[src/rtl/down_timer_if.sv]
// Control/status bundle for down_timer: load/start/pause/auto_reload in, count and status out.
interface down_timer_if #(
    parameter int unsigned WIDTH = 4
);
    logic             load;
    logic [WIDTH-1:0] in;
    logic             start;
    logic             pause;
    logic             auto_reload;
    logic [WIDTH-1:0] q;
    logic             busy;
    logic             expired;
    logic             done;

    modport master (
        output load, in, start, pause, auto_reload,
        input  q, busy, expired, done
    );

    modport slave (
        input  load, in, start, pause, auto_reload,
        output q, busy, expired, done
    );
endinterface

[src/rtl/down_timer.sv]
// Loadable down-counter with pause, one-shot or auto-reload expiry and a one-cycle done pulse.
module down_timer #(
    parameter int unsigned WIDTH = 4
) (
    input logic         clk,
    input logic         clr,
    down_timer_if.slave bus
);
    typedef enum logic [1:0] {
        IDLE    = 2'd0,
        RUN     = 2'd1,
        HOLD    = 2'd2,
        EXPIRED = 2'd3
    } state_t;

    localparam logic [WIDTH-1:0] ONE = WIDTH'(1);

    state_t           state, state_nxt;
    logic [WIDTH-1:0] q_r, q_nxt;
    logic [WIDTH-1:0] reload_val, reload_nxt;
    logic             done_r, done_nxt;

    always_ff @(posedge clk) begin
        if (clr) begin
            state      <= IDLE;
            q_r        <= '0;
            reload_val <= '0;
            done_r     <= 1'b0;
        end else begin
            state      <= state_nxt;
            q_r        <= q_nxt;
            reload_val <= reload_nxt;
            done_r     <= done_nxt;
        end
    end

    always_comb begin
        state_nxt  = state;
        q_nxt      = q_r;
        reload_nxt = reload_val;
        done_nxt   = 1'b0;
        if (bus.load) begin
            q_nxt      = bus.in;
            reload_nxt = bus.in;
            state_nxt  = IDLE;
        end else begin
            unique case (state)
                IDLE: begin
                    if (bus.start) begin
                        if (q_r != '0) begin
                            state_nxt = RUN;
                        end else begin
                            state_nxt = EXPIRED;
                            done_nxt  = 1'b1;
                        end
                    end
                end
                RUN: begin
                    if (bus.pause) begin
                        state_nxt = HOLD;
                    end else if (q_r > ONE) begin
                        q_nxt = q_r - ONE;
                    end else if (q_r == ONE) begin
                        q_nxt    = '0;
                        done_nxt = 1'b1;
                        if (!bus.auto_reload) state_nxt = EXPIRED;
                    end else begin
                        // The zero cycle is what makes the reload period reload_val+1.
                        if (bus.auto_reload) q_nxt = reload_val;
                        else                 state_nxt = EXPIRED;
                    end
                end
                HOLD: begin
                    if (!bus.pause) state_nxt = RUN;
                end
                EXPIRED: begin
                    if (bus.start) begin
                        q_nxt = reload_val;
                        if (reload_val != '0) state_nxt = RUN;
                        else                  done_nxt  = 1'b1;
                    end else begin
                        q_nxt = '0;
                    end
                end
                default: state_nxt = IDLE;
            endcase
        end
    end

    assign bus.q       = q_r;
    assign bus.busy    = (state == RUN) || (state == HOLD);
    assign bus.expired = (state == EXPIRED);
    assign bus.done    = done_r;
endmodule

[src/flat_wrapper.sv]
// flat-port wrapper written by rule: the top's interface ports become plain ports
module down_timer_flat 
#(
    parameter int unsigned WIDTH = 4
)
  (clk, clr, bus_load, bus_in, bus_start, bus_pause, bus_auto_reload, bus_q, bus_busy, bus_expired, bus_done);
  down_timer_if #(.WIDTH(WIDTH)) bus_i ();
  input logic clk;
  input logic clr;
  input wire logic [$bits(bus_i.load)-1:0] bus_load;
  input wire logic [$bits(bus_i.in)-1:0] bus_in;
  input wire logic [$bits(bus_i.start)-1:0] bus_start;
  input wire logic [$bits(bus_i.pause)-1:0] bus_pause;
  input wire logic [$bits(bus_i.auto_reload)-1:0] bus_auto_reload;
  output wire logic [$bits(bus_i.q)-1:0] bus_q;
  output wire logic [$bits(bus_i.busy)-1:0] bus_busy;
  output wire logic [$bits(bus_i.expired)-1:0] bus_expired;
  output wire logic [$bits(bus_i.done)-1:0] bus_done;
  assign bus_i.load = bus_load;
  assign bus_i.in = bus_in;
  assign bus_i.start = bus_start;
  assign bus_i.pause = bus_pause;
  assign bus_i.auto_reload = bus_auto_reload;
  assign bus_q = bus_i.q;
  assign bus_busy = bus_i.busy;
  assign bus_expired = bus_i.expired;
  assign bus_done = bus_i.done;
  down_timer #(.WIDTH(WIDTH)) u_core (.clk(clk), .clr(clr), .bus(bus_i));
endmodule
[config.mk]
export PLATFORM = asap7
export DESIGN_NAME = down_timer_flat
export DESIGN_NICKNAME = d
export VERILOG_FILES = /design/src/rtl/down_timer_if.sv /design/src/rtl/down_timer.sv /design/src/flat_wrapper.sv
export SDC_FILE = /design/constraint.sdc
export NUM_CORES = 1
export LEC_CHECK = 0
export BUFFER_PORTS_ARGS = -buffer_cell BUFx2_ASAP7_75t_R
export CORE_MARGIN = 1
export CORE_UTILIZATION = 59
export CORNER = TC
export CTS_CLUSTER_SIZE = 24
export DETAILED_ROUTE_END_ITERATION = 7
export PLACE_DENSITY = 0.86
export REMOVE_ABC_BUFFERS = 1
export SKIP_LAST_GASP = 1
export SYNTH_ARGS = -nofsm -noshare
export SYNTH_HDL_FRONTEND = slang
export SYNTH_SLANG_ARGS = --single-unit
[constraint.sdc]
# times in ps, capacitances in fF
create_clock -name clk -period 422 [get_ports clk]
set_input_delay 42.2 -clock clk [delete_from_list [all_inputs] [get_ports clk]]
set_output_delay 42.2 -clock clk [all_outputs]
set_load 3 [all_outputs]
[asap7_excerpts/config.mk]
# Excerpt of asap7/config.mk
# A value set with ?= is a default, which the design's own settings replace.
export DONT_USE_CELLS          = *x1p*_ASAP7* *xp*_ASAP7*
export DONT_USE_CELLS          += SDF* ICG*
export IO_PLACER_H             ?= M4
export IO_PLACER_V             ?= M5
export MIN_ROUTING_LAYER       ?= M2
export MIN_CLK_ROUTING_LAYER   ?= M4
export MAX_ROUTING_LAYER       ?= M7
[asap7_excerpts/tech.lef]
# Excerpt of asap7/lef/asap7_tech_1x_201209.lef
LAYER M1
  TYPE ROUTING ;
  DIRECTION VERTICAL ;
  PITCH 0.036 ;
  WIDTH 0.018 ;
END M1
LAYER M2
  TYPE ROUTING ;
  DIRECTION HORIZONTAL ;
  WIDTH 0.018 ;
  PITCH 0.045 0.036 ;
END M2
LAYER M3
  TYPE ROUTING ;
  DIRECTION VERTICAL ;
  PITCH 0.036 ;
  WIDTH 0.018 ;
END M3
LAYER M4
  TYPE ROUTING ;
  DIRECTION HORIZONTAL ;
  PITCH 0.048 ;
  WIDTH 0.024 ;
END M4
LAYER M5
  TYPE ROUTING ;
  DIRECTION VERTICAL ;
  PITCH 0.048 ;
  WIDTH 0.024 ;
END M5
LAYER M6
  TYPE ROUTING ;
  DIRECTION HORIZONTAL ;
  PITCH 0.064 ;
  WIDTH 0.032 ;
END M6
LAYER M7
  TYPE ROUTING ;
  DIRECTION VERTICAL ;
  PITCH 0.064 ;
  WIDTH 0.032 ;
  TYPE ROUTING ;
  DIRECTION VERTICAL ;
END M7
# Excerpt of asap7/lef/asap7sc7p5t_28_R_1x_220121a.lef
SITE asap7sc7p5t
  CLASS CORE ;
  SIZE 0.054 BY 0.270 ;
END asap7sc7p5t
[asap7_excerpts/setRC.tcl]
# Excerpt of asap7/setRC.tcl
# Resistance in kohm and capacitance in fF, per um of wire. Final timing uses extracted values instead.
set_layer_rc -layer M2 -resistance 4.62311E-02 -capacitance 1.84542E-01
set_layer_rc -layer M3 -resistance 3.63251E-02 -capacitance 1.53955E-01
set_layer_rc -layer M4 -resistance 2.03083E-02 -capacitance 1.89434E-01
set_layer_rc -layer M5 -resistance 1.93005E-02 -capacitance 1.71593E-01
set_layer_rc -layer M6 -resistance 1.18619E-02 -capacitance 1.76146E-01
set_layer_rc -layer M7 -resistance 1.25311E-02 -capacitance 1.47030E-01
set_wire_rc -signal -resistance 3.23151E-02 -capacitance 1.73323E-01
set_wire_rc -clock -resistance 5.13971E-02 -capacitance 1.44549E-01
[asap7_excerpts/cells.lib]
/* An excerpt, not the whole library; the values are those that the flow read. Cells: for some kinds
   of gate, the type with the most instances after synthesis. It also covers part of the worst setup
   path after synthesis. Some of that path's arcs have their delay table, in full. Of an arc's
   conditions, only those that set its delay on the path are kept. The other tables are samples, cut
   to their first index points. Units and nominal conditions, the same in each file, are given once.
   Everything else is left out. */
/* asap7/lib/NLDM/asap7sc7p5t_AO_RVT_TT_nldm_211120.lib.gz */
library (asap7sc7p5t_AO_RVT_TT_nldm_211120) {
  delay_model : table_lookup;
  capacitive_load_unit (1,ff);
  leakage_power_unit : "1pW";
  time_unit : "1ps";
  voltage_unit : "1V";
  nom_temperature : 25;
  nom_voltage : 0.7;
  operating_conditions (PVT_0P7V_25C) {
    process : 1;
    temperature : 25;
    voltage : 0.7;
  }
  lu_table_template (delay_template_7x7_x1) {
    variable_1 : input_net_transition;
    variable_2 : total_output_net_capacitance;
  }
  cell (AOI221x1_ASAP7_75t_R) {
    area : 0.20412;
    pin (Y) {
      direction : output;
      function : "(!A1 * !B1 * !C) + (!A1 * !B2 * !C) + (!A2 * !B1 * !C) + (!A2 * !B2 * !C)";
      timing () {
        related_pin : "A2";
        timing_sense : negative_unate;
        timing_type : combinational;
        when : "(A1 * B1 * !B2 * !C)";
        cell_rise (delay_template_7x7_x1) {
          index_1 ("5, 10, 20, 40, 80, 160, 320");
          index_2 ("0.72, 1.44, 2.88, 5.76, 11.52, 23.04, 46.08");
          values ( \
            "14.4664, 18.6713, 27.0234, 43.6717, 76.925, 143.402, 276.367", \
            "15.8554, 20.0742, 28.4322, 45.0903, 78.338, 144.818, 277.778", \
            "18.1658, 22.3926, 30.7628, 47.4459, 80.6962, 147.182, 280.154", \
            "21.5307, 26.2308, 34.9643, 51.6449, 84.9077, 151.416, 284.294", \
            "25.999, 31.4012, 41.4202, 59.3548, 92.7598, 158.997, 292.161", \
            "31.3393, 38.4292, 50.3569, 71.3296, 108, 174.951, 308.018", \
            "37.1367, 46.3431, 62.2556, 88.0229, 130.137, 204.63, 339.43" \
          );
        }
      }
    }
    pin (A1) {
      direction : input;
      capacitance : 0.882277;
    }
    pin (A2) {
      direction : input;
      capacitance : 0.835462;
    }
    pin (B1) {
      direction : input;
      capacitance : 0.88196;
    }
    pin (B2) {
      direction : input;
      capacitance : 0.841105;
    }
    pin (C) {
      direction : input;
      capacitance : 0.869254;
    }
  }
}
/* asap7/lib/NLDM/asap7sc7p5t_INVBUF_RVT_TT_nldm_220122.lib.gz */
library (asap7sc7p5t_INVBUF_RVT_TT_nldm_211120) {
  cell (INVx1_ASAP7_75t_R) {
    area : 0.04374;
    leakage_power () {
      value : 51.1588;
    }
    pin (Y) {
      direction : output;
      function : "!A";
    }
    pin (A) {
      direction : input;
      capacitance : 0.619928;
    }
  }
}
/* asap7/lib/NLDM/asap7sc7p5t_OA_RVT_TT_nldm_211120.lib.gz */
library (asap7sc7p5t_OA_RVT_TT_nldm_211120) {
  lu_table_template (delay_template_7x7_x1) {
    variable_1 : input_net_transition;
    variable_2 : total_output_net_capacitance;
  }
  power_lut_template (power_template_7x7_x1) {
    variable_1 : input_transition_time;
    variable_2 : total_output_net_capacitance;
  }
  cell (OA211x2_ASAP7_75t_R) {
    area : 0.11664;
    pin (Y) {
      direction : output;
      function : "(A1 * B * C) + (A2 * B * C)";
      timing () {
        related_pin : "B";
        timing_sense : positive_unate;
        timing_type : combinational;
        when : "(A1 * A2 * C)";
        cell_fall (delay_template_7x7_x1) {
          index_1 ("5, 10, 20, 40, 80, 160, 320");
          index_2 ("1.44, 2.88, 5.76, 11.52, 23.04, 46.08, 92.16");
          values ( \
            "35.09, 39.0991, 45.5272, 56.2338, 75.6081, 113.393, 188.486", \
            "36.8354, 40.8781, 47.2683, 57.9714, 77.4708, 115.231, 190.341", \
            "40.1358, 44.159, 50.5925, 61.3056, 80.8182, 118.601, 193.693", \
            "47.7278, 51.6978, 58.1822, 68.9126, 88.4301, 126.244, 201.343", \
            "61.6576, 65.7377, 72.195, 82.9658, 102.491, 140.269, 215.308", \
            "82.877, 87.5061, 94.5731, 105.796, 125.486, 163.275, 238.28", \
            "113.474, 118.779, 126.622, 138.773, 158.961, 196.839, 271.905" \
          );
        }
      }
    }
    pin (A1) {
      direction : input;
      capacitance : 0.488092;
    }
    pin (A2) {
      direction : input;
      capacitance : 0.516908;
    }
    pin (B) {
      direction : input;
      capacitance : 0.393812;
    }
    pin (C) {
      direction : input;
      capacitance : 0.404454;
    }
  }
  cell (OA21x2_ASAP7_75t_R) {
    area : 0.10206;
    leakage_power () {
      value : 177.822;
    }
    pin (Y) {
      direction : output;
      function : "(A1 * B) + (A2 * B)";
      internal_power () {
        related_pin : "B";
        when : "(!A1 * A2)";
        rise_power (power_template_7x7_x1) {
          index_1 ("5, 10");
          index_2 ("1.44, 2.88");
          values ( \
            "0.171632, 0.179926", \
            "0.167973, 0.176017" \
          );
        }
      }
    }
    pin (A1) {
      direction : input;
      capacitance : 0.554684;
    }
    pin (A2) {
      direction : input;
      capacitance : 0.584891;
    }
    pin (B) {
      direction : input;
      capacitance : 0.572654;
    }
  }
}
/* asap7/lib/NLDM/asap7sc7p5t_SEQ_RVT_TT_nldm_220123.lib */
library (asap7sc7p5t_SEQ_RVT_TT_nldm_220123) {
  power_lut_template (passive_power_template_7x1) {
    variable_1 : input_transition_time;
  }
  cell (DFFHQNx1_ASAP7_75t_R) {
    area : 0.2916;
    leakage_power () {
      value : 229.737;
    }
    pin (QN) {
      direction : output;
      function : "IQN";
    }
    pin (CLK) {
      direction : input;
      capacitance : 0.474736;
      internal_power () {
        when : "(!D * !QN)";
        fall_power (passive_power_template_7x1) {
          index_1 ("5, 10");
          values ( \
            "0.573837, 0.570405" \
          );
        }
      }
    }
    pin (D) {
      direction : input;
      capacitance : 0.558822;
    }
    ff (IQN,IQNN) {
      clocked_on : "CLK";
      next_state : "!D";
    }
  }
}
# [Yosys cells after proc, flatten, opt, wreduce, memory -nomap -nowiden]
# Index checks and enable logic that the tools add are counted.
[totals] reg_bits=11 output_inout_bits=7
[op_classes] n_addsub=1 order_cmp=1 n_eq_ne=12 n_mux=24 reduce_logical=8
[ops] op="$mux 4" count=6
[ops] op="$mux 2" count=8
[ops] op="$ne 3x3->1 const B" count=3
[ops] op="$pmux 2 s4" count=1
[ops] op="$pmux 4 s2" count=1
[ops] op="$reduce_bool 4->1" count=2
[ops] op="$mux 1" count=7
[ops] op="$ne 2x2->1 const B" count=3
[ops] op="$reduce_and 6->1" count=1
[ops] op="$ne 5x3->1 const B" count=1
[ops] op="$eq 2x2->1 const B" count=2
[ops] op="$eq 4x1->1 const B" count=1
[ops] op="$gt 4x1->1 const B" count=1
[ops] op="$sub 4x1->4 const B" count=1
[ops] op="$pmux 1 s3" count=1
[ops] op="$reduce_and 3->1" count=1
[ops] op="$reduce_bool 3->1" count=1
[ops] op="$eq 2x1->1 const B" count=1
[ops] op="$logic_not 2->1" count=1
[ops] op="$ne 2x1->1 const B" count=1
[ops] op="$reduce_or 2->1" count=1
[ops] op="$logic_or 1x1->1" count=1

# [Logic depth before layout (Yosys ltp)]
[depth] depth_word=6 depth_mapped=5 mapped_depth_nobuf=4

# [Least setup slack after synthesis]
# No wires, ideal clock.
[synth_timing] path_type="flip-flop to flip-flop" from="reg u_core.q_r[3] (netlist: u_core.bus.q[3])" to="reg u_core.q_r[0] (netlist: u_core.bus.q[0])" setup_time_ps=20.6 t_arrival_ps=196.4 slack_ps=205.1 path_stages_with_launch=5 synth_period_minus_slack_ps=216.9 cell_sequence="DFFHQNx1 > NAND3x2 > OR5x1 > OA211x2 > AOI221x1"
[synth_between] elab_chain_cells=6 elab_cells_between_ends=9
[synth_rtl] item="start, declared" line_no="down_timer.sv:19" rtl="logic [WIDTH-1:0] q_r, q_nxt;"
[synth_rtl] item="start signal, assigned" line_no="down_timer.sv:31" rtl="q_r <= q_nxt;"
[synth_rtl] item="branches (longest 6 deep; another with $gt 4x1->1)"
# Parallel ways; which one is timed is not known. The select of a mux whose other input is x is not followed.
# A chain may end at the register's enable or synchronous reset.

# [Final worst setup path]
[layout_timing] from="reg u_core.state[1]" to="reg u_core.q_r[3] (netlist: u_core.bus.q[3])"
[layout_between] elab_chain_cells=3 elab_cells_between_ends=8
[layout_rtl] item="start, declared" line_no="down_timer.sv:18" rtl="state_t state, state_nxt;"
[layout_rtl] item="start signal, assigned" line_no="down_timer.sv:30" rtl="state <= state_nxt;"
[layout_rtl] item="$eq 2x1->1 or $eq 2x2->1 (tied branches)" line_no="down_timer.sv:47" rtl="unique case (state)"
[layout_rtl] item="$ne 5x3->1 (no line) (tied with other cells)"
[layout_rtl] item="$reduce_and 3->1 (no line) or $mux 4 (tied branches)"
# Parallel ways exist; a longest one is shown, timed or not.

# [The excerpt's cells in the synthesized netlist]
[synth_cells_by_type] lib_cell="DFFHQNx1" count=11 area_um2=3.208
[synth_cells_by_type] lib_cell="INVx1" count=9 area_um2=0.394
[synth_cells_by_type] lib_cell="OA21x2" count=7 area_um2=0.714
[synth_cells_by_type] lib_cell="AOI221x1" count=4 area_um2=0.816
[synth_cells_by_type] lib_cell="OA211x2" count=4 area_um2=0.467
[synth_cells_by_type] lib_cell="types not in the excerpt (23)" count=61 area_um2=6.561
[synth_cells_by_type] lib_cell="all cells" count=96 area_um2=12.160

# [Slew, load and delay along the worst setup path after synthesis]
# No wires, ideal clock.
[synth_launch] path_type="flip-flop to flip-flop" launch_clock_arrival_ps=0.0
[synth_arcs] lib_cell="DFFHQNx1" pins="CLK -> QN" edges="rise -> rise" in_slew_ps=0.0 load_fF=5.76 cell_delay_ps=71.3
[synth_arcs] lib_cell="NAND3x2" pins="C -> Y" edges="rise -> fall" in_slew_ps=60.7 load_fF=2.52 cell_delay_ps=18.1
[synth_arcs] lib_cell="OR5x1" pins="E -> Y" edges="fall -> fall" in_slew_ps=18.1 load_fF=0.39 cell_delay_ps=46.0
[synth_arcs] lib_cell="OA211x2" pins="B -> Y" edges="fall -> fall" in_slew_ps=13.7 load_fF=3.48 cell_delay_ps=43.4
[synth_arcs] lib_cell="AOI221x1" pins="A2 -> Y" edges="fall -> rise" in_slew_ps=22.5 load_fF=0.56 cell_delay_ps=17.6
[synth_path_end] t_arrival_ps=196.4 t_required_ps=401.4 slack_ps=205.1

==> metrics <==
Syn-to-layout area delta=13.1%; global placement routability congestion=0.478; fin crit period=260 ps; CP Class=register to register; Worst-path clk slew=22 ps; Worst setup startpoint=u_core.state[1]; Vias=896; total gr overflow=0; DR WL/cell=1.51 µm; Layout Nets=119; setup repair after global routing missed its margin=no; hold-fix buffer count after cts=0; DRT antenna net count=0; Final Hold Vio Count=0; Initial DRT Pass Iterations=3; Pins Over Slew Limit=0; Hold Worst Slack=26.9 ps; top post-synthesis cells by area=DFFHQNx1 (26%), AOI221x1 (6.7%), OA21x2 (5.9%); Critical Path Fanout Max=12; FF-to-FF End=u_core.bus.q[3]; Die ar.=42.8 µm²; number of global-route vias before repair=889; FP Rows=16; crit end category=register; Internal=0.0586 mW; Ant. Diodes=0; Worst R2R Path Depth=4; max incr delay on CP=94 ps; first-pass GRT wire length=355 µm; status=finished, final reports clean; # IOs=17; Tot GR Track Use=6.57%; H-tree depth=1; drt total wl=211 µm; cells after synthesis=96; Clk pwr share=22.9%; clk buf depth=2; setup TNS=0 ps; clock sink count=11; leading area contributor after synthesis=DFFHQNx1; CP endpoint=u_core.bus.q[3]; drt drc=0; clock skew=2.48 ps; count of cell types in the netlist=28; PD cells=6420 nW/µm²; commonest non-fill, non-tap cell in the layout=BUFx2; Synth Warn #=1; WP data arrival=286 ps; synthesized area per cell=0.127 µm²; commonest cells after routing, fill and taps aside=BUFx2 (20), DFFHQNx1 (11), INVx1 (9); Die Y-Extent=6.54 µm; CTS Buf Count=3; r2r startpoint=u_core.state[1]; Seq/Total Area, Yosys=26.4%; die width=6.54 µm; Reg2Reg Setup Slack=162 ps; Post-CTS Setup Inserts=0; drt via density=6.40; layout cell share with drive strength beyond 1=44.4%; pin count of the biggest net entering global routing=20; kind of start point of the critical path=register; critical path cell sequence=INVx1 > OR5x1 > OA211x2 > AOI221x1; Seq pwr share=44.0%; fmax=3.85 GHz; Comb pwr share=33.1%; Starting Density=62.8%; required time of the worst setup path=448 ps; normalized max-slew margin=70.1%; root buffer cell=BUFx2; post-cts repair resize count=0; Least-Margin Pin Slew=95.7 ps; setup violators final=0; fin crit share=61.6%; port bufs=16; net switching power=0.0296 mW; post-synthesis cell area=12.2 µm²; CP max stage cell=DFFHQNx1; Yosys top cell area share=26.4%; Max Cap Viol=0; Sw Share=33.6%; DP Wirelength=166 µm; worst min path class=input port to register; VDD IR max=2.53 mV; core area=19.4 µm²; Skew-Pair Late Insertion Delay=40 ps; DRT iter0 DRCs=22; Leak=10.1 nW; FF+latch count, synth=11; CTS tree=done
## layout make-up
cell class | count | area, µm²
multi-input combinational | 67 | 7.68
fill | 107 | 5.61
sequential | 11 | 3.21
timing repair buffer | 16 | 1.17
tap | 32 | 0.933
inverter | 10 | 0.467
clock buffer | 4 | 0.292
## sequential cells by signal, indices dropped and copies added, names as in the netlist
signal,flops
u_core.reload_val,4
u_core.bus.q,4
u_core.bus.done,1
u_core.state,2
## critical path, delay by kind of cell, from the launching register on
family,cells,cell delay [ps]
simple gates,1,49
compound gates,2,62
buf+inv,1,40
flops,1,94
## how the worst min path moves through the flow
| stage | startpoint | endpoint | slack [ps] | cells past startpoint |
|---|---|---|---|---|
| after floorplan | clr | u_core.reload_val[2] | 37 | 1 |
| after global placement | u_core.reload_val[3] | u_core.reload_val[3] | 67 | 2 |
| after detailed placement | u_core.reload_val[3] | u_core.reload_val[3] | 68 | 2 |
| after CTS | bus_in[2] | u_core.reload_val[2] | 27 | 3 |
| after global routing | bus_in[2] | u_core.reload_val[2] | 26 | 3 |
| final | bus_in[2] | u_core.reload_val[2] | 27 | 3 |
## metrics by stage
step                      cell area, µm²  setup slack, ps  instances  utilization, %  power [mW]
after global routing                13.7              156        140            71.0      0.0907
after detailed placement            13.5              165        136            69.5      0.0691
after global placement              13.5              170        136            69.5      0.0687
after floorplan                     11.4              177         88               -      0.0620
after CTS                           13.7              164        140            71.0      0.0882
final                               13.7              162        140            71.0      0.0882
## power groups by stage
stage	registers (mW)	clock network [mW]	logic, mW
2_1_floorplan	0.0393	0	0.0227
3_3_place_gp	0.0399	0	0.0288
3_5_place_dp	0.0400	0	0.0291
4_1_cts	0.0388	0.0203	0.0292
5_1_grt	0.0391	0.0212	0.0304
6_report	0.0388	0.0202	0.0292
## cell usage after synthesis, drive strengths merged
library cell and n:
AOI21 3, NAND2 5, NAND3 1, DFFHQN 11
INV 10, OR4 3, AND3 4, XOR2 2
AND5 1, NOR2 7, OA221 1, OR5 3
AND2 6, OAI21 2, OR3 2, AND4 4
OA21 7, AOI22 1, AO21 4, BUF 8
OR2 2, OA211 4, OA31 1, AOI221 4
## routing by layer
metal  GRT usage (%)  wire [µm]  up-vias  share of wire (%)
M1                 -          -      368                  -
M2              13.9         77      465                 36
M3              13.0        105       49                 50
M4              2.60         21       14                 10
M7                 0          0        -                  0
M5              2.36          7        0                3.3
M6                 0          0        0                  0
## cell families after synthesis
family / synth area share, %
compound gates: 29.0
xor+xnor: 2.64
buf+inv: 10.4
flops: 26.4
simple gates: 31.5
Note: power is estimated with default switching activity, not from simulation.
